Note: the PDK is modified. The flow below ran on IHP SG13G2 with a modified .lib file, in which the cells' delays, pin capacitances and power were randomly rescaled. The results are therefore not those of the original IHP SG13G2. The other PDK files (.lef, .gds, wire RC) are unchanged.

$ cat config.mk
export PLATFORM = ihp-sg13g2
export DESIGN_NAME = code_loader
export DESIGN_NICKNAME = d
export VERILOG_FILES = /design/src/rtl/code_loader.sv
export SDC_FILE = /design/constraint.sdc
export NUM_CORES = 1
export LEC_CHECK = 0
export ABC_CLOCK_PERIOD_IN_PS = 800
export BUFFER_PORTS_ARGS = -buffer_cell sg13g2_buf_2
export CAP_MARGIN = 25
export CORE_MARGIN = 20
export CORE_UTILIZATION = 45
export DETAILED_ROUTE_END_ITERATION = 12
export LIB_FILES = /design/modified/sg13g2_stdcell_typ_1p20V_25C.lib
export PLACE_DENSITY = 0.72
export SLEW_MARGIN = 15
export SYNTH_ARGS = -nofsm -noshare
export SYNTH_HDL_FRONTEND = slang
export SYNTH_SLANG_ARGS = --single-unit
export TNS_END_PERCENT = 5
$ cat constraint.sdc
create_clock -name clk -period 0.8 [get_ports clk]
set_input_delay 0.24 -clock clk [delete_from_list [all_inputs] [get_ports clk]]
set_output_delay 0.24 -clock clk [all_outputs]
set_load 0.05 [all_outputs]
$ cat src/rtl/code_loader.sv
// -----------------------------------------------------------------------------
// code_loader
//
// Purpose:
//   Assembles 64-bit instructions from pairs of 32-bit host words (high word
//   first, then low word) and writes them sequentially into a code memory
//   starting at address 0. A load is started by a one-cycle start pulse and
//   finishes when the low word of an instruction arrives flagged as last.
//   A last flag on a high word (odd word count) or an attempt to exceed DEPTH
//   instructions aborts the load.
//
// Ports:
//   clk       - sole clock, all logic on its rising edge
//   rst       - synchronous active-high reset (highest priority)
//   start     - one-cycle pulse, begins a new load at address 0
//   in_data   - 32-bit program word from the host
//   in_valid  - in_data is valid
//   in_ready  - loader accepts in_data this cycle
//   in_last   - in_data is the final word of the program
//   wr_addr   - code memory write address (held when wr_en=0)
//   wr_data   - code memory write data (held when wr_en=0)
//   wr_en     - one-cycle write strobe per completed instruction
//   prog_len  - instructions written in the current or last load
//   done      - level, load completed without error
//   error     - level, load aborted (odd word count or overflow)
// -----------------------------------------------------------------------------
module code_loader #(
  parameter int ADDR_WIDTH = 10,
  parameter int DATA_WIDTH = 64,
  parameter int DEPTH      = 256
) (
  input  logic                  clk,
  input  logic                  rst,
  input  logic                  start,
  input  logic [31:0]           in_data,
  input  logic                  in_valid,
  output logic                  in_ready,
  input  logic                  in_last,
  output logic [ADDR_WIDTH-1:0] wr_addr,
  output logic [DATA_WIDTH-1:0] wr_data,
  output logic                  wr_en,
  output logic [ADDR_WIDTH:0]   prog_len,
  output logic                  done,
  output logic                  error
);

  typedef enum logic [2:0] {
    IDLE = 3'd0,
    HI   = 3'd1,
    LO   = 3'd2,
    DONE = 3'd3,
    ERR  = 3'd4
  } state_t;

  // Instruction-count limit expressed in prog_len's width.
  localparam logic [ADDR_WIDTH:0] DEPTH_L = (ADDR_WIDTH + 1)'(DEPTH);

  state_t                  state_r,    state_next_s;
  logic [31:0]             held_r,     held_next_s;
  logic                    wr_en_r,    wr_en_next_s;
  logic [ADDR_WIDTH-1:0]   wr_addr_r,  wr_addr_next_s;
  logic [DATA_WIDTH-1:0]   wr_data_r,  wr_data_next_s;
  logic [ADDR_WIDTH:0]     prog_len_r, prog_len_next_s;
  logic                    done_r,     done_next_s;
  logic                    error_r,    error_next_s;
  logic                    in_ready_s;
  logic                    handshake_s;

  // Ready only while collecting words; start and rst steal the cycle so a
  // word presented alongside them is never consumed.
  assign in_ready_s  = ((state_r == HI) || (state_r == LO)) && !start && !rst;
  assign handshake_s = in_valid && in_ready_s;

  // Next-state and datapath decisions for every register.
  always_comb begin
    state_next_s    = state_r;
    held_next_s     = held_r;
    wr_en_next_s    = 1'b0;
    wr_addr_next_s  = wr_addr_r;
    wr_data_next_s  = wr_data_r;
    prog_len_next_s = prog_len_r;

    if (start) begin
      state_next_s    = HI;
      held_next_s     = 32'd0;
      prog_len_next_s = {(ADDR_WIDTH + 1){1'b0}};
    end else if (handshake_s) begin
      case (state_r)
        HI: begin
          // A last flag here means an odd word count; a full program means
          // overflow. Either way the word is dropped.
          if (in_last || (prog_len_r == DEPTH_L)) begin
            state_next_s = ERR;
          end else begin
            held_next_s  = in_data;
            state_next_s = LO;
          end
        end
        LO: begin
          wr_en_next_s    = 1'b1;
          wr_addr_next_s  = prog_len_r[ADDR_WIDTH-1:0];
          wr_data_next_s  = DATA_WIDTH'({held_r, in_data});
          prog_len_next_s = prog_len_r + {{ADDR_WIDTH{1'b0}}, 1'b1};
          if (in_last) begin
            state_next_s = DONE;
          end else begin
            state_next_s = HI;
          end
        end
        default: begin
          state_next_s = state_r;
        end
      endcase
    end else begin
      state_next_s = state_r;
    end

    done_next_s  = (state_next_s == DONE);
    error_next_s = (state_next_s == ERR);
  end

  // State and output registers with synchronous reset taking priority.
  always_ff @(posedge clk) begin
    if (rst) begin
      state_r    <= IDLE;
      held_r     <= 32'd0;
      wr_en_r    <= 1'b0;
      wr_addr_r  <= {ADDR_WIDTH{1'b0}};
      wr_data_r  <= {DATA_WIDTH{1'b0}};
      prog_len_r <= {(ADDR_WIDTH + 1){1'b0}};
      done_r     <= 1'b0;
      error_r    <= 1'b0;
    end else begin
      state_r    <= state_next_s;
      held_r     <= held_next_s;
      wr_en_r    <= wr_en_next_s;
      wr_addr_r  <= wr_addr_next_s;
      wr_data_r  <= wr_data_next_s;
      prog_len_r <= prog_len_next_s;
      done_r     <= done_next_s;
      error_r    <= error_next_s;
    end
  end

  assign in_ready = in_ready_s;
  assign wr_en    = wr_en_r;
  assign wr_addr  = wr_addr_r;
  assign wr_data  = wr_data_r;
  assign prog_len = prog_len_r;
  assign done     = done_r;
  assign error    = error_r;

endmodule

$ cat ihp-sg13g2_excerpts/config.mk
# From ihp-sg13g2/config.mk (excerpt)
# The design's config.mk overrides what is set with ?=.
export DONT_USE_CELLS += \
sg13g2_lgcp_1 \
sg13g2_sighold \
sg13g2_slgcp_1 \
sg13g2_dfrbp_2
export IO_PLACER_V ?= Metal2
export IO_PLACER_H ?= Metal3
export MIN_ROUTING_LAYER    ?= Metal2
export MAX_ROUTING_LAYER    ?= Metal5
$ cat ihp-sg13g2_excerpts/tech.lef
# From ihp-sg13g2/lef/sg13g2_tech.lef (excerpt)
LAYER Metal1
  TYPE ROUTING ;
  DIRECTION HORIZONTAL ;
  PITCH 0.42 ;
  WIDTH 0.16 ;
END Metal1
LAYER Metal2
  TYPE ROUTING ;
  DIRECTION VERTICAL ;
  PITCH 0.48 ;
  WIDTH 0.20 ;
END Metal2
LAYER Metal3
  TYPE ROUTING ;
  DIRECTION HORIZONTAL ;
  PITCH 0.42 ;
  WIDTH 0.20 ;
END Metal3
LAYER Metal4
  TYPE ROUTING ;
  DIRECTION VERTICAL ;
  PITCH 0.48 ;
  WIDTH 0.20 ;
END Metal4
LAYER Metal5
  TYPE ROUTING ;
  DIRECTION HORIZONTAL ;
  PITCH 0.42 ;
  WIDTH 0.20 ;
END Metal5
# From ihp-sg13g2/lef/sg13g2_stdcell.lef (excerpt)
SITE CoreSite
  CLASS CORE ;
  SIZE 0.48 BY 3.78 ;
END CoreSite
$ cat ihp-sg13g2_excerpts/setRC.tcl
# From ihp-sg13g2/setRC.tcl (excerpt)
# kohm/um and pF/um, for estimates until the routed wires are extracted.
set_layer_rc -layer Metal2 -resistance 2.53519E-03 -capacitance 1.69121E-04
set_layer_rc -layer Metal3 -resistance 1.54329E-03 -capacitance 1.82832E-04
set_layer_rc -layer Metal4 -resistance 6.31424E-04 -capacitance 1.66454E-04
set_layer_rc -layer Metal5 -resistance 6.84051E-04 -capacitance 8.57431E-05
set_wire_rc -signal -resistance 2.07259E-03 -capacitance 1.73072E-04
set_wire_rc -clock -resistance 2.48603E-03 -capacitance 1.44812E-04
$ cat ihp-sg13g2_excerpts/modified/cells.lib
/* modified .lib (not the original values) */
/* An excerpt, not the whole library; the values are the modified ones that the flow read. Cells:
   for some kinds of gate, the type with the most total area after synthesis of the first run. Some
   cells of the worst setup path after layout of the first run are included. Some of that path's
   arcs have their delay table, with only the index points near the path's slews and loads. The
   other tables are samples, cut to their first index points. Other cells, attributes and tables are
   omitted. */
/* /design/modified/sg13g2_stdcell_typ_1p20V_25C.lib (modified) */
library (sg13g2_stdcell_typ_1p20V_25C) {
  delay_model : table_lookup;
  capacitive_load_unit (1,pf);
  leakage_power_unit : "1pW";
  time_unit : "1ns";
  voltage_unit : "1V";
  nom_voltage : 1.2;
  power_lut_template (POWER_7x7ds1) {
    variable_1 : input_transition_time;
    variable_2 : total_output_net_capacitance;
  }
  lu_table_template (TIMING_DELAY_7x7ds1) {
    variable_1 : input_net_transition;
    variable_2 : total_output_net_capacitance;
  }
  power_lut_template (passive_POWER_7x1ds1) {
    variable_1 : input_transition_time;
  }
  cell (sg13g2_a21oi_1) {
    area : 9.072;
    cell_leakage_power : 113.332;
    pin (Y) {
      direction : "output";
      function : "!((A1*A2)+B1)";
      timing () {
        related_pin : "A1";
        timing_sense : negative_unate;
        timing_type : combinational;
        cell_rise (TIMING_DELAY_7x7ds1) {
          index_1 ("0.0186, 0.0966");
          index_2 ("0.001, 0.0234, 0.039");
          values ( \
            "0.0300225, 0.11437, 0.171991", \
            "0.0464946, 0.135144, 0.193036" \
          );
        }
      }
      internal_power () {
        related_pin : "B1";
        rise_power (POWER_7x7ds1) {
          index_1 ("0.0186, 0.0966");
          index_2 ("0.001, 0.0234, 0.039");
          values ( \
            "0.00235911, 0.00282981, 0.00278639", \
            "0.00229658, 0.00256801, 0.00261854" \
          );
        }
      }
    }
    pin (A1) {
      direction : "input";
      capacitance : 0.00277281;
      rise_capacitance : 0.00274705;
      fall_capacitance : 0.00279857;
    }
    pin (A2) {
      direction : "input";
      capacitance : 0.00280553;
      rise_capacitance : 0.00284815;
      fall_capacitance : 0.00276291;
    }
    pin (B1) {
      direction : "input";
      capacitance : 0.00264803;
      rise_capacitance : 0.0027129;
      fall_capacitance : 0.00258317;
    }
  }
  cell (sg13g2_and2_1) {
    area : 9.072;
    cell_leakage_power : 202.287;
    pin (X) {
      direction : "output";
      function : "(A*B)";
      timing () {
        related_pin : "A";
        timing_sense : positive_unate;
        timing_type : combinational;
        cell_rise (TIMING_DELAY_7x7ds1) {
          index_1 ("0.0186, 0.0966");
          index_2 ("0.001, 0.0234");
          values ( \
            "0.0371266, 0.0756459", \
            "0.0551528, 0.0942172" \
          );
        }
      }
    }
    pin (A) {
      direction : "input";
      capacitance : 0.00233916;
      rise_capacitance : 0.00234082;
      fall_capacitance : 0.00233748;
    }
    pin (B) {
      direction : "input";
      capacitance : 0.00233323;
      rise_capacitance : 0.00238234;
      fall_capacitance : 0.00228412;
    }
  }
  cell (sg13g2_buf_1) {
    area : 7.2576;
    cell_leakage_power : 105.904;
    pin (X) {
      direction : "output";
      function : "A";
    }
    pin (A) {
      direction : "input";
      capacitance : 0.00226339;
      rise_capacitance : 0.00229273;
      fall_capacitance : 0.00223405;
    }
  }
  cell (sg13g2_buf_8) {
    area : 23.5872;
    pin (X) {
      direction : "output";
      function : "A";
      timing () {
        related_pin : "A";
        timing_sense : positive_unate;
        timing_type : combinational;
        cell_rise (TIMING_DELAY_7x7ds1) {
          index_1 ("0.0186, 0.0966");
          index_2 ("0.001, 0.1872");
          values ( \
            "0.0307287, 0.0707911", \
            "0.0515232, 0.0922323" \
          );
        }
      }
    }
    pin (A) {
      direction : "input";
      capacitance : 0.00856578;
      rise_capacitance : 0.00870885;
      fall_capacitance : 0.00842272;
    }
  }
  cell (sg13g2_dfrbpq_1) {
    area : 48.9888;
    cell_leakage_power : 571.778;
    pin (Q) {
      direction : "output";
      function : "IQ";
    }
    pin (CLK) {
      direction : "input";
      capacitance : 0.00243732;
      rise_capacitance : 0.00261303;
      fall_capacitance : 0.00223232;
      internal_power () {
        rise_power (passive_POWER_7x1ds1) {
          index_1 ("0.0186, 0.0966");
          values ( \
            "0.0142504, 0.013752" \
          );
        }
      }
    }
    pin (D) {
      direction : "input";
      capacitance : 0.00124927;
      rise_capacitance : 0.00124039;
      fall_capacitance : 0.00125815;
    }
    pin (RESET_B) {
      direction : "input";
      capacitance : 0.00447626;
      rise_capacitance : 0.004485;
      fall_capacitance : 0.00446897;
    }
    ff (IQ,IQN) {
      clear : "RESET_B'";
      clocked_on : "CLK";
      next_state : "D";
    }
  }
  cell (sg13g2_dfrbpq_2) {
    area : 50.8032;
    pin (Q) {
      direction : "output";
      function : "IQ";
      timing () {
        related_pin : "CLK";
        timing_sense : non_unate;
        timing_type : rising_edge;
        cell_rise (TIMING_DELAY_7x7ds1) {
          index_1 ("0.0186, 0.0966");
          index_2 ("0.001, 0.0468");
          values ( \
            "0.135658, 0.193788", \
            "0.166073, 0.224196" \
          );
        }
      }
    }
    pin (CLK) {
      direction : "input";
      capacitance : 0.00244557;
      rise_capacitance : 0.00262158;
      fall_capacitance : 0.00224022;
    }
    pin (D) {
      direction : "input";
      capacitance : 0.00125249;
      rise_capacitance : 0.00124373;
      fall_capacitance : 0.00126125;
    }
    pin (RESET_B) {
      direction : "input";
      capacitance : 0.00451503;
      rise_capacitance : 0.00452415;
      fall_capacitance : 0.00450744;
    }
    ff (IQ,IQN) {
      clear : "RESET_B'";
      clocked_on : "CLK";
      next_state : "D";
    }
  }
  cell (sg13g2_inv_1) {
    area : 5.4432;
    cell_leakage_power : 119.076;
    pin (Y) {
      direction : "output";
      function : "!(A)";
      timing () {
        related_pin : "A";
        timing_sense : negative_unate;
        timing_type : combinational;
        cell_rise (TIMING_DELAY_7x7ds1) {
          index_1 ("0.0186, 0.0966");
          index_2 ("0.001, 0.0234");
          values ( \
            "0.0121332, 0.0500892", \
            "0.0235017, 0.0751536" \
          );
        }
      }
    }
    pin (A) {
      direction : "input";
      capacitance : 0.00217926;
      rise_capacitance : 0.00221859;
      fall_capacitance : 0.00213994;
    }
  }
  cell (sg13g2_mux2_1) {
    area : 18.144;
    cell_leakage_power : 374.435;
    pin (X) {
      direction : "output";
      function : "(!S*A0)+(S*A1)";
      timing () {
        related_pin : "A0";
        timing_sense : positive_unate;
        timing_type : combinational;
        cell_rise (TIMING_DELAY_7x7ds1) {
          index_1 ("0.0186, 0.0966");
          index_2 ("0.001, 0.0234");
          values ( \
            "0.0598771, 0.1134", \
            "0.0867929, 0.140568" \
          );
        }
      }
    }
    pin (A0) {
      direction : "input";
      capacitance : 0.00239127;
      rise_capacitance : 0.00242779;
      fall_capacitance : 0.00235475;
    }
    pin (A1) {
      direction : "input";
      capacitance : 0.00248076;
      rise_capacitance : 0.00251713;
      fall_capacitance : 0.0024444;
    }
    pin (S) {
      direction : "input";
      capacitance : 0.00434327;
      rise_capacitance : 0.00438307;
      fall_capacitance : 0.00430347;
    }
  }
  cell (sg13g2_nand2_1) {
    area : 7.2576;
    cell_leakage_power : 160.866;
    pin (Y) {
      direction : "output";
      function : "!(A*B)";
      timing () {
        related_pin : "A";
        timing_sense : negative_unate;
        timing_type : combinational;
        cell_rise (TIMING_DELAY_7x7ds1) {
          index_1 ("0.0186, 0.0966");
          index_2 ("0.001, 0.0234");
          values ( \
            "0.0190831, 0.0729627", \
            "0.0367127, 0.108791" \
          );
        }
      }
      internal_power () {
        related_pin : "B";
        rise_power (POWER_7x7ds1) {
          index_1 ("0.0186, 0.0966, 0.174");
          index_2 ("0.001, 0.0234, 0.039");
          values ( \
            "0.00205242, 0.00220766, 0.00218169", \
            "0.00189191, 0.00206443, 0.00206989", \
            "0.00201432, 0.00199954, 0.00203859" \
          );
        }
      }
    }
    pin (A) {
      direction : "input";
      capacitance : 0.00193357;
      rise_capacitance : 0.00196152;
      fall_capacitance : 0.00190563;
    }
    pin (B) {
      direction : "input";
      capacitance : 0.00199534;
      rise_capacitance : 0.00207434;
      fall_capacitance : 0.00191633;
    }
  }
  cell (sg13g2_nor2_1) {
    area : 7.2576;
    cell_leakage_power : 133.507;
    pin (Y) {
      direction : "output";
      function : "!(A+B)";
    }
    pin (A) {
      direction : "input";
      capacitance : 0.0022197;
      rise_capacitance : 0.00219889;
      fall_capacitance : 0.0022405;
    }
    pin (B) {
      direction : "input";
      capacitance : 0.00213091;
      rise_capacitance : 0.00218472;
      fall_capacitance : 0.0020771;
    }
  }
  cell (sg13g2_nor2_2) {
    area : 10.8864;
    pin (Y) {
      direction : "output";
      function : "!(A+B)";
      timing () {
        related_pin : "B";
        timing_sense : negative_unate;
        timing_type : combinational;
        cell_rise (TIMING_DELAY_7x7ds1) {
          index_1 ("0.0186, 0.0966");
          index_2 ("0.001, 0.0234");
          values ( \
            "0.0170835, 0.0546245", \
            "0.0283717, 0.0732831" \
          );
        }
      }
    }
    pin (A) {
      direction : "input";
      capacitance : 0.00423642;
      rise_capacitance : 0.00420305;
      fall_capacitance : 0.0042698;
    }
    pin (B) {
      direction : "input";
      capacitance : 0.00409115;
      rise_capacitance : 0.00419832;
      fall_capacitance : 0.00398398;
    }
  }
  cell (sg13g2_nor2b_2) {
    area : 12.7008;
    pin (Y) {
      direction : "output";
      function : "!(A+!B_N)";
      timing () {
        related_pin : "B_N";
        timing_sense : positive_unate;
        timing_type : combinational;
        cell_rise (TIMING_DELAY_7x7ds1) {
          index_1 ("0.0186, 0.0966, 0.174");
          index_2 ("0.001, 0.0468, 0.078");
          values ( \
            "0.0432065, 0.11769, 0.167079", \
            "0.0641212, 0.13867, 0.188216", \
            "0.0780065, 0.152991, 0.202518" \
          );
        }
      }
    }
    pin (A) {
      direction : "input";
      capacitance : 0.0041403;
      rise_capacitance : 0.00425443;
      fall_capacitance : 0.00402619;
    }
    pin (B_N) {
      direction : "input";
      capacitance : 0.00195674;
      rise_capacitance : 0.00198926;
      fall_capacitance : 0.00192422;
    }
  }
  cell (sg13g2_o21ai_1) {
    area : 9.072;
    cell_leakage_power : 189.96;
    pin (Y) {
      direction : "output";
      function : "!((A1+A2)*B1)";
      timing () {
        related_pin : "A2";
        timing_sense : negative_unate;
        timing_type : combinational;
        cell_fall (TIMING_DELAY_7x7ds1) {
          index_1 ("0.0186, 0.0966");
          index_2 ("0.001, 0.0234");
          values ( \
            "0.0279189, 0.0949078", \
            "0.0444216, 0.119806" \
          );
        }
      }
    }
    pin (A1) {
      direction : "input";
      capacitance : 0.00313554;
      rise_capacitance : 0.00322169;
      fall_capacitance : 0.0030494;
    }
    pin (A2) {
      direction : "input";
      capacitance : 0.00310676;
      rise_capacitance : 0.00328061;
      fall_capacitance : 0.0029329;
    }
    pin (B1) {
      direction : "input";
      capacitance : 0.00298496;
      rise_capacitance : 0.00306865;
      fall_capacitance : 0.00290127;
    }
  }
  cell (sg13g2_or3_1) {
    area : 12.7008;
    cell_leakage_power : 178.008;
    pin (X) {
      direction : "output";
      function : "(A+B+C)";
      timing () {
        related_pin : "A";
        timing_sense : positive_unate;
        timing_type : combinational;
        cell_rise (TIMING_DELAY_7x7ds1) {
          index_1 ("0.0186, 0.0966, 0.174");
          index_2 ("0.001, 0.0234, 0.039");
          values ( \
            "0.0613286, 0.125587, 0.167112", \
            "0.10017, 0.164803, 0.20629", \
            "0.126577, 0.192248, 0.233698" \
          );
        }
      }
    }
    pin (A) {
      direction : "input";
      capacitance : 0.002698;
      rise_capacitance : 0.002709;
      fall_capacitance : 0.00268701;
    }
    pin (B) {
      direction : "input";
      capacitance : 0.00262874;
      rise_capacitance : 0.00266696;
      fall_capacitance : 0.00259052;
    }
    pin (C) {
      direction : "input";
      capacitance : 0.0024992;
      rise_capacitance : 0.00259937;
      fall_capacitance : 0.00239905;
    }
  }
  cell (sg13g2_tiehi) {
    area : 7.2576;
    cell_leakage_power : 65.034;
    pin (L_HI) {
      direction : "output";
      function : "1";
    }
  }
  cell (sg13g2_xnor2_1) {
    area : 14.5152;
    cell_leakage_power : 249.302;
    pin (Y) {
      direction : "output";
      function : "!(A^B)";
      timing () {
        related_pin : "A";
        timing_sense : non_unate;
        timing_type : combinational;
        cell_rise (TIMING_DELAY_7x7ds1) {
          index_1 ("0.0186, 0.0966, 0.174");
          index_2 ("0.001, 0.0234");
          values ( \
            "0.0342695, 0.117441", \
            "0.0516208, 0.137707", \
            "0.0623997, 0.155211" \
          );
        }
      }
    }
    pin (A) {
      direction : "input";
      capacitance : 0.00562179;
      rise_capacitance : 0.00565498;
      fall_capacitance : 0.0055886;
    }
    pin (B) {
      direction : "input";
      capacitance : 0.00508831;
      rise_capacitance : 0.00510961;
      fall_capacitance : 0.00506701;
    }
  }
}
(results with the modified .lib)
# [Word level (Yosys, flattened, before mapping)]
# Cells that the tools add are included.
[word_totals] ff_bits=123 latch_bits=0 ramBits=0 rom_bits=0 inputBits=37 out_inout_bits=89 elab_cells=35 mem_count=0
[classes] addsub=1 n_mul=0 n_div=0 n_lt_le_gt_ge=0 eq_ne=5 shifts=0 n_mux=6 bitwise_logic=3 reduce_logical=12
[op_table] operator="$add 11x1->11 const B" count=1
[op_table] operator="$eq 11x9->1 const B" count=1
[op_table] operator="$mux 3" count=3
[op_table] operator="$eq 3x2->1 const B" count=2
[op_table] operator="$pmux 3 s2" count=1
[op_table] operator="$reduce_and 3->1" count=2
[op_table] operator="$eq 3x1->1 const B" count=1
[op_table] operator="$eq 3x3->1 const B" count=1
[op_table] operator="$logic_and 1x1->1" count=3
[op_table] operator="$not 1->1" count=3
[op_table] operator="$reduce_or 3->1" count=1
[op_table] operator="$logic_not 1->1" count=2
[op_table] operator="$logic_or 1x1->1" count=2
[op_table] operator="$mux 2" count=1
[op_table] operator="$reduce_and 2->1" count=1
[op_table] operator="$reduce_or 2->1" count=1
[op_table] operator="$mux 1" count=1

# [Longest topological paths before layout]
# Gate-level depths: netlist of the first run.
[depth] depth_word=8 mapped_depth=9 mapped_depth_nobuf=5

# [Least setup slack after synthesis of the first run]
# Ideal clock, no wire load.
[synth_timing] path_type="in2out" start="input port rst" end="output port in_ready" arrival_ns=0.566 required_time_ns=0.560 setup_slack_ns=-0.006 cell_stages=5 n_path_buf=2 path_cell_list="buf_8 nor2_2 buf_2 o21ai_1 nor2_1"
[synth_via] elab_chain_cells=2
[synth_lines] item="start, declared" line="33" source="input logic rst,"
[synth_lines] item="$logic_not 1->1" line="71" source="assign in_ready_s = ((state_r == HI) || (state_r == LO)) && !start && !rst;"
[synth_lines] item="$logic_and 1x1->1" line="71"
[synth_lines] item="end, declared" line="37" source="output logic in_ready,"
# No other way between the ends.

# [Final worst setup path of the first run]
[layout_timing] start="register state_r[1]" end="output port in_ready"
[layout_via] elab_chain_cells=4 elab_cells_between_ends=5 classes_between="eq/ne: 2; reduce/logical: 3"
[layout_lines] item="start, declared" line="58" source="state_t state_r, state_next_s;"
[layout_lines] item="start signal, assigned" line="134" source="state_r <= state_next_s;"
[layout_lines] item="$eq 3x1->1 / $eq 3x2->1 (equally long branches)" line="71"
[layout_lines] item="$logic_or 1x1->1 *" line="71"
[layout_lines] item="$logic_and 1x1->1 * (2 in series)" line="71"
# Every way passes the cells marked *; elsewhere a longest branch is shown, timed or not.

# [Cells and area after synthesis of the first run, for the excerpt's cell types]
[synth_cell_usage] cell_type="dfrbpq_1" count=123 area_um2=6025.6
[synth_cell_usage] cell_type="nand2_1" count=150 area_um2=1088.6
[synth_cell_usage] cell_type="a21oi_1" count=109 area_um2=988.8
[synth_cell_usage] cell_type="o21ai_1" count=35 area_um2=317.5
[synth_cell_usage] cell_type="buf_1" count=33 area_um2=239.5
[synth_cell_usage] cell_type="mux2_1" count=7 area_um2=127.0
[synth_cell_usage] cell_type="nor2_1" count=15 area_um2=108.9
[synth_cell_usage] cell_type="and2_1" count=7 area_um2=63.5
[synth_cell_usage] cell_type="inv_1" count=8 area_um2=43.5
[synth_cell_usage] cell_type="xnor2_1" count=2 area_um2=29.0
[synth_cell_usage] cell_type="buf_8" count=1 area_um2=23.6
[synth_cell_usage] cell_type="nor2b_2" count=1 area_um2=12.7
[synth_cell_usage] cell_type="or3_1" count=1 area_um2=12.7
[synth_cell_usage] cell_type="nor2_2" count=1 area_um2=10.9
[synth_cell_usage] cell_type="tiehi" count=1 area_um2=7.3
[synth_cell_usage] cell_type="types not in the excerpt (14)" count=81 area_um2=861.8
[synth_cell_usage] cell_type="total" count=575 area_um2=9961.0

# [Slew, load and delay along the final worst setup path of the first run]
# Extracted parasitics: loads include the wires, and delays are computed at the effective capacitance, not at the whole load.
[layout_path_start] path_type="reg2out" launch_clock_arrival_ns=0.1800
[layout_arcs] cell_type="dfrbpq_2" arc="CLK -> Q" edges="rise -> rise" wire_delay_in_ns=0.0000 input_transition_ns=0.0128 fanout=4 output_load_pF=0.0179 arc_delay_ns=0.1548
[layout_arcs] cell_type="nor2b_2" arc="B_N -> Y" edges="rise -> rise" wire_delay_in_ns=0.0002 input_transition_ns=0.0396 fanout=2 output_load_pF=0.0079 arc_delay_ns=0.0601
[layout_arcs] cell_type="o21ai_1" arc="A2 -> Y" edges="rise -> fall" wire_delay_in_ns=0.0000 input_transition_ns=0.0275 fanout=1 output_load_pF=0.0075 arc_delay_ns=0.0496
[layout_arcs] cell_type="nor2_2" arc="B -> Y" edges="fall -> rise" wire_delay_in_ns=0.0001 input_transition_ns=0.0441 fanout=1 output_load_pF=0.0102 arc_delay_ns=0.0371
[layout_arcs] cell_type="buf_8" arc="A -> X" edges="rise -> rise" wire_delay_in_ns=0.0001 input_transition_ns=0.0338 fanout=1 output_load_pF=0.0556 arc_delay_ns=0.0460
[layout_path_end] arrival_ns=0.5292 required_time_ns=0.5600 setup_slack_ns=0.0308

(results with the modified .lib)
==> metrics.txt, run 1 <==
standard-cell row count=38; worst path required time=0.56 ns; status=complete, but fails checks; max_slew headroom=94.9%; Reg power frac=44.9%; Net Sw Power=2.43 mW; Synth area leader=dfrbpq_1; antenna violations before repair=0; number of nets in the layout=953; top-area cell type share of the netlist area=60.5%; WL Metal3=9680 um; Mapped Cells=575; CTS tree=built; CTS Sinks=123; GPL Wtd Cong=0.524; synth warn=1; routed wire length=22,300 um; Power Internal=21.7 mW; GRT Resource Usage Total=8.32%; vias in the first global route=5,083; WS Path Type=reg -> out; most common cell in the netlist=nand2_1; Commonest cells post-synth=nand2_1 (150), dfrbpq_1 (123), a21oi_1 (109); GR Overflow Total=0; largest net degree at the start of global routing=17; Via density=5.36; top cells by area, synth=dfrbpq_1 (60%), nand2_1 (11%), a21oi_1 (9.9%); wire length on Metal2=12,200 um; fin. max-slew vios=0; Worst Path Arrival=0.53 ns; Max Cap Violations=0; Worst Hold Class=in -> reg; hold_buf cts=0; Clk pwr share=53.7%; Die ar.=35,600 um^2; Worst-Skew Late Latency=0.19 ns; I/O Pins=126; DRC violations left=0; diode count=0; HP Start=in_data[10]; final period utilization=96.1%; setup tns final=0 ns; CP max FO=4; Switching Fraction=10.1%; ANT nets after route=0; Max IR drop VDD=0.0730 V; Fillers=1,085; initial core utilization=46.8%; Leak=607 nW; synthesized area per cell=17.3 um^2; DPL Wire Length=17,400 um; RSZ-0062 raised after global routing=false; worst slew pin tran=0.127 ns; Via Count=4,929; Initial DRC Count=290; Root Buffer=buf_8; crit path launch=state_r[1]; Metal4 WL=370 um; total core area=21,300 um^2; max-fanout violation count=1; I/O Buffers=125; Netlist cell types=29; share of layout cells above drive strength 1=24.6%; final worst path period need=0.769 ns; DRT Pass-1 Iters=4; fmax=1300 MHz; first-pass GRT wire length=34,400 um; crit path capture type=output pin; deepest clock path buffer count=3; Die Y=189 um; Logic pwr share=1.5%; failing checks=max-fanout violations; ys flop type=dfrbpq_1; post-layout util=65.8%; Tap Cells=0; final setup fails=0; area grow syn2layout=40.7%; sequential-to-total area share from yosys stat=60.5%; Post-Syn Area=9960 um^2; WL per Instance=24.3 um; flops & latches, synth=123; Num CTS Buffers=49; PwrDens=1720 nW/um^2; RR Startpoint=prog_len[4]; endpoints failing hold=0; Worst-path clk slew=0.01 ns; DIE WIDTH=189 um; Post-Route Skew=0.00771 ns; CP startpoint kind=flop; # H-tree levels=5
-- routing by layer --
layer | up-vias | part of all wire, % | track usage, %
Metal1 | 2600 | - | -
Metal4 | 2 | 1.7 | 0
Metal3 | 82 | 43 | 13.1
Metal2 | 2245 | 55 | 21.2
Metal5 | - | 0.031 | 0
-- worst paths after layout --
check / end / slack [ns] / depth (start not counted)
max reg2reg: prog_len[10] / 0.07 / 4
min: wr_data[10] / 0.17 / 3
max: in_ready / 0.03 / 4
min reg2reg: wr_data[10] / 0.22 / 2
-- cells in the final DEF, fill, tap and decap left out, drive strengths merged, types with 9 or more instances in the layout --
| cell type | n |
|---|---|
| buf | 272 |
| inv | 9 |
| nand2 | 150 |
| a21oi | 109 |
| tiehi | 123 |
| dfrbpq | 123 |
| o21ai | 35 |
| nand3 | 35 |
| nor2 | 16 |
-- state kept, by name, indices dropped and copies added, names as in the netlist --
signal and flops:
wr_data 64, prog_len 11, held_r 32, error 1, wr_en 1, state_r 3, done 1, wr_addr 10
-- kinds of logic after synthesis --
logic type | Yosys count | synth area share, %
AOI/OAI and AO/OA | 146 | 13.3
xor gates and xnor gates | 2 | 0.291
buffers and inverters | 59 | 4.77
DFF | 123 | 60.5
muxes | 7 | 1.28
other | 1 | 0.0729
and+or+nand+nor | 237 | 19.8
-- power groups by stage --
stage	Sequential (mW)	Clock [mW]	Combinational (mW)
global placement	10.9	0	0.326
finish	10.8	12.9	0.355
floorplan	10.9	0	0.157
detailed placement	10.9	0	0.330
CTS	10.8	13.0	0.335
global route	10.8	13.3	0.391
-- worst max-delay path: stages (launching register included) --
cell and delay, ns:
dfrbpq_2 0.15, nor2b_2 0.06, o21ai_1 0.05, nor2_2 0.04
buf_8 0.05
-- layout make-up --
type,count,area (um^2),share of cell area [%]
clock buffers,54,1550,11.1
inverters,9,50.8,0.363
multi-input cells,392,3460,24.7
flip-flops and latches,123,6030,43.0
tie cells,123,893,6.37
repair buffers,218,2030,14.5
-- per-stage QoR --
| step | hold slack [ns] | total power [mW] | std cells | area, um^2 | setup WS (ns) |
|---|---|---|---|---|---|
| after global placement | 0.212 | 11.2 | 862 | 12400 | -0.0148 |
| after floorplan | 0.204 | 11.0 | 697 | 10900 | 0.00720 |
| final | 0.172 | 24.1 | 919 | 14000 | 0.0308 |
| after global routing | 0.160 | 24.5 | 919 | 14000 | 0.00281 |
| after CTS | 0.158 | 24.1 | 917 | 14000 | 0.00373 |
| after detailed placement | 0.215 | 11.2 | 863 | 12400 | -0.0463 |
-- repair_timing --
action,in CTS,in global routing
setup endpoints to repair,1,1
pin swaps,0,1
setup buffers,0,2
gates resized for setup,4,2
Power figures use the tool's default switching activity.
==> inputs of run 2 (changes only) <==
--- a/config.mk
+++ b/config.mk
@@ -8,11 +8,13 @@
 export ABC_CLOCK_PERIOD_IN_PS = 800
 export BUFFER_PORTS_ARGS = -buffer_cell sg13g2_buf_2
 export CAP_MARGIN = 25
+export CELL_PAD_IN_SITES_DETAIL_PLACEMENT = 1
+export CELL_PAD_IN_SITES_GLOBAL_PLACEMENT = 2
 export CORE_MARGIN = 20
-export CORE_UTILIZATION = 45
+export CORE_UTILIZATION = 33
 export DETAILED_ROUTE_END_ITERATION = 12
 export LIB_FILES = /design/modified/sg13g2_stdcell_typ_1p20V_25C.lib
-export PLACE_DENSITY = 0.72
+export PLACE_DENSITY_LB_ADDON = 0.1
 export SLEW_MARGIN = 15
 export SYNTH_ARGS = -nofsm -noshare
 export SYNTH_HDL_FRONTEND = slang
(results with the modified .lib)
==> run 2 against run 1 <==
Effect of this change: the run still ends with max-fanout violations unresolved; final area increased by 0.35%; non-clock buffer count unchanged; fmax decreased by 2.9%; combinational power about the same; first-iteration DRC count decreased by 41%; critical path type unchanged; final cell count unchanged; core utilization decreased by 18 points; die area increased by 28%; sequential share of layout area decreased by 0.14 points; sequential power about the same.
==> metrics.txt, run 2 (synthesis results as in run 1) <==
standard-cell row count=45; share of layout cells above drive strength 1=25.1%; final setup fails=0; Fillers=2,026; reg2reg end=error; commonest non-fill, non-tap cell in the layout=nand2_1; max_slew headroom=94.8%; Max IR drop VDD=0.0157 V; Reg2Reg Depth=7; WL Metal3=10,800 um; Metal4 WL=122 um; routed wire length=24,600 um; HP Start=in_data[16]; Max Cap Violations=0; DIE WIDTH=214 um; crit path capture type=output pin; GR Overflow Total=0; fin. max-slew vios=0; worst path required time=0.56 ns; CTS tree=built; DRC violations left=0; max-fanout violation count=1; Num CTS Buffers=49; Via density=5.28; area grow syn2layout=41.2%; WL per Instance=26.8 um; Leak=1090 nW; Worst Hold Class=in -> reg; RSZ-0062 raised after global routing=true; max FFs per register=64; max layer used=Metal4; final worst path period need=0.792 ns; vias in the first global route=5,531; status=complete, but fails checks; CP startpoint kind=flop; final period utilization=99.0%; Die Y=214 um; Root Buffer=buf_8; number of nets in the layout=953; CTS Sinks=123; failing checks=max-fanout violations; Tap Cells=0; flop-to-flop setup slack=0.05 ns; first-pass GRT wire length=38,400 um; Post-Route Skew=0.00339 ns; worst slew pin tran=0.131 ns; GRT Resource Usage Total=7.40%; hold depth=3; Layout Cells excl Fill=919; largest net degree at the start of global routing=17; Die ar.=45,700 um^2; endpoints failing hold=0; RR Startpoint=prog_len[4]; DRT Pass-1 Iters=4; diode count=0; PwrDens=1720 nW/um^2; most frequent cells in the layout=nand2_1 (150), buf_2 (144), tiehi (123); ANT nets after route=0; Initial DRC Count=170; total core area=29,500 um^2; Worst Path Arrival=0.55 ns; GPL Wtd Cong=0.534; fmax=1260 MHz; I/O Buffers=125; worst path cell trace=nor2b_2, o21ai_1, nor2_2, buf_8; Via Count=4,850; # H-tree levels=5; post-layout util=47.7%; Critical-path top delay cell=dfrbpq_2; placed cells=864; antenna violations before repair=0; CP max FO=4; I/O Pins=126; Worst-path clk slew=0.01 ns; WS Path Type=reg -> out; deepest clock path buffer count=3; wire length on Metal2=13,700 um; DPL Wire Length=19,500 um; Hold Path End=wr_data[16]; crit-path max cell delay=0.15 ns; initial core utilization=33.8%; Worst-Skew Late Latency=0.19 ns
run 2: cell types whose count changed in the layout (fill, tap and decap cells not counted):
cell      delta
dfrbpq_1     -1
buf_1        -4
buf_8        +2
buf_4        +2
dfrbpq_2     +1
run 2: cell type report:
| cell class | instances | area (um^2) | area share (%) |
|---|---|---|---|
| repair buffers | 218 | 2080 | 14.8 |
| clock buffers | 54 | 1550 | 11.0 |
| multi-input cells | 392 | 3460 | 24.6 |
| inverters | 9 | 50.8 | 0.361 |
| flip-flops and latches | 123 | 6030 | 42.9 |
| tie cells | 123 | 893 | 6.35 |
run 2: metal layers:
layer,global-route usage (%),up-vias
Metal3,11.7,34
Metal4,0,0
Metal5,0,-
Metal1,-,2610
Metal2,18.6,2206
run 2: stage by stage:
step	setup slack, ns	power [mW]	hold WS (ns)	TNS (ns)	area, um^2
floorplan	0.00720	11.0	0.204	0	10900
global placement	-0.0148	11.2	0.212	-0.0787	12500
detailed placement	-0.0521	11.2	0.217	-1.76	12500
CTS	-0.00326	24.3	0.149	-0.00326	14100
global route	-0.0183	24.7	0.152	-0.0351	14100
finish	0.00778	24.2	0.169	0	14100
run 2: how the worst max path moves through the flow:
stage,start,end,depth (start not counted)
6_report,state_r[1],in_ready,4
5_1_grt,state_r[1],in_ready,4
4_1_cts,state_r[1],in_ready,4
3_5_place_dp,in_valid,wr_addr[9],8
3_3_place_gp,in_valid,prog_len[2],6
2_1_floorplan,in_valid,prog_len[9],6
run 2: critical path, delay by kind of cell, from the launching register on:
family / cells / cell delay (ns)
buffers and inverters: 1 / 0.05
DFF: 1 / 0.15
AOI/OAI and AO/OA: 1 / 0.06
and+or+nand+nor: 2 / 0.10
run 2: what timing repair did:
action,4_1_cts,5_1_grt
endpoints found under the hold margin,0,0
hold buffers,0,0
pin swaps,1,0
endpoints found under the setup margin,9,8
setup buffers,1,0
gates resized for setup,5,3
run 2: where the power goes:
part | total [mW] | switching (mW) | internal [mW]
Clock | 13.0 | 2.32 | 10.7
Sequential | 10.8 | 0.00362 | 10.8
Combinational | 0.357 | 0.197 | 0.159
==> inputs of run 3 (changes only) <==
--- a/config.mk
+++ b/config.mk
@@ -5,13 +5,14 @@
 export SDC_FILE = /design/constraint.sdc
 export NUM_CORES = 1
 export LEC_CHECK = 0
-export ABC_CLOCK_PERIOD_IN_PS = 800
+export ABC_CLOCK_PERIOD_IN_PS = 900
 export BUFFER_PORTS_ARGS = -buffer_cell sg13g2_buf_2
 export CAP_MARGIN = 25
 export CELL_PAD_IN_SITES_DETAIL_PLACEMENT = 1
 export CELL_PAD_IN_SITES_GLOBAL_PLACEMENT = 2
+export CORE_ASPECT_RATIO = 1.5
 export CORE_MARGIN = 20
-export CORE_UTILIZATION = 33
+export CORE_UTILIZATION = 36
 export DETAILED_ROUTE_END_ITERATION = 12
 export LIB_FILES = /design/modified/sg13g2_stdcell_typ_1p20V_25C.lib
 export PLACE_DENSITY_LB_ADDON = 0.1
==> constraint.sdc (replaced) <==
create_clock -name clk -period 0.9 [get_ports clk]
set_input_delay 0.27 -clock clk [delete_from_list [all_inputs] [get_ports clk]]
set_output_delay 0.27 -clock clk [all_outputs]
set_load 0.05 [all_outputs]
(results with the modified .lib)
==> run 3 against run 2 <==
Effect of this change: the run still ends with max-fanout violations unresolved; final area decreased by 0.85%; non-clock buffer count decreased by 5; via count decreased by 0.49%; hold slack improved by 0.024 ns; sequential power decreased by 11%; flip-flop and latch count unchanged; clock-buffer cell count unchanged; core utilization increased by 3.7 points; wire length decreased by 0.58%; global-route usage increased by 0.46 points; sequential share of layout area increased by 0.33 points; critical path type unchanged; largest cell class unchanged; highest routed layer unchanged.
==> metrics.txt, run 3 (synthesis results as in run 1) <==
Max Cap Violations=0; most frequent cells in the layout=nand2_1 (150), buf_2 (132), dfrbpq_1 (123), tiehi (123), a21oi_1 (109); Num CTS Buffers=49; placed cell area=12,400 um^2; DRC violations left=0; failing checks=max-fanout violations; Net Sw Power=2.24 mW; GPL Wtd Cong=0.545; Worst-Skew Late Latency=0.19 ns; GRT Resource Usage Total=7.85%; commonest non-fill, non-tap cell in the layout=nand2_1; vias in the first global route=5,279; RSZ-0062 raised after global routing=false; Worst Path Arrival=0.59 ns; final worst path period need=0.859 ns; Post-Route Skew=0.0145 ns; Via Count=4,826; worst slew pin tran=0.151 ns; CP startpoint kind=flop; Clk pwr share=53.9%; setup tns final=0 ns; area grow syn2layout=40.0%; Tap Cells=0; endpoints failing hold=0; standard-cell row count=53; post-layout util=51.4%; largest net degree at the start of global routing=17; CTS Sinks=123; Max IR drop VDD=0.0186 V; ANT nets after route=0; Leak=921 nW; fin. max-slew vios=0; Worst-path clk slew=0.01 ns; Die Y=244 um; antenna violations before repair=0; Worst Hold Class=in -> reg; Power Internal=19.3 mW; I/O Pins=126; share of layout cells above drive strength 1=22.9%; crit path capture type=output pin; DPL Wire Length=19,100 um; Via density=5.28; Reg power frac=44.7%; WL per Instance=26.8 um; final period utilization=95.5%; first-pass GRT wire length=37,900 um; DIE WIDTH=176 um; diode count=0; Logic pwr share=1.4%; status=complete, but fails checks; deepest clock path buffer count=3; routed wire length=24,500 um; CP max FO=4; worst path required time=0.63 ns; max-fanout violation count=1; Switching Fraction=10.4%; max FFs per register=64; DRT Pass-1 Iters=5; Tot Pwr=21.5 mW; Root Buffer=buf_8; WS Path Type=reg -> out; # H-tree levels=5; initial core utilization=36.7%; I/O Buffers=125; number of nets in the layout=948; final setup fails=0; PwrDens=1540 nW/um^2; GR Overflow Total=0; hold_buf cts=0; fmax=1160 MHz; Die ar.=42,900 um^2; Fillers=1,855; Initial DRC Count=210; CTS tree=built; total core area=27,100 um^2; max_slew headroom=94.0%; Final Cell Area=13,900 um^2
-- run 3: per-stage QoR --
| stage | worst slack (ns) | std cells | hold WS (ns) |
|---|---|---|---|
| CTS | 0.00969 | 912 | 0.176 |
| global placement | 0.0385 | 856 | 0.213 |
| global route | 0.00630 | 914 | 0.151 |
| finish | 0.0406 | 914 | 0.193 |
| floorplan | 0.0336 | 697 | 0.204 |
| detailed placement | -0.144 | 858 | 0.216 |
-- run 3: path summary, 6_finish.rpt --
path,start,to,slack [ns],cells past startpoint
setup / recovery,state_r[1],in_ready,0.04,4
hold / removal,in_data[30],wr_data[30],0.19,3
setup reg to reg,prog_len[9],error,0.10,5
hold reg to reg,held_r[12],wr_data[44],0.21,2
-- run 3: final cells by class --
type,count,area (um^2),share of cell area [%]
sequential,123,6030,43.2
multi-input combinational,392,3460,24.8
timing repair buffer,213,1970,14.1
clock buffer,54,1550,11.1
tie,123,893,6.40
inverter,9,50.8,0.364
-- run 3: worst max-delay path: stages, from the launching register on --
cell and delay, ns:
dfrbpq_1 0.16, nor2b_2 0.08, o21ai_1 0.05, nor2_1 0.06
buf_4 0.07
-- run 3: layer usage --
| layer | routed length, um | up-vias | GRT usage (%) |
|---|---|---|---|
| Metal5 | 0 | - | 0 |
| Metal3 | 9520 | 32 | 10.7 |
| Metal4 | 315 | 0 | 0.171 |
| Metal1 | - | 2589 | - |
| Metal2 | 14600 | 2205 | 22.1 |
-- run 3: power by group through the flow --
stage / Sequential (mW) / Clock (mW) / Combinational [mW]
6_report: 9.61 / 11.6 / 0.307
5_1_grt: 9.61 / 12.0 / 0.346
4_1_cts: 9.61 / 11.7 / 0.297
3_5_place_dp: 9.65 / 0 / 0.295
3_3_place_gp: 9.65 / 0 / 0.291
2_1_floorplan: 9.65 / 0 / 0.140
-- run 3: timing repair --
action,4_1_cts,5_1_grt
setup buffers,0,2
setup endpoints to repair,0,24
endpoints found under the hold margin,0,0
resized for setup,0,4
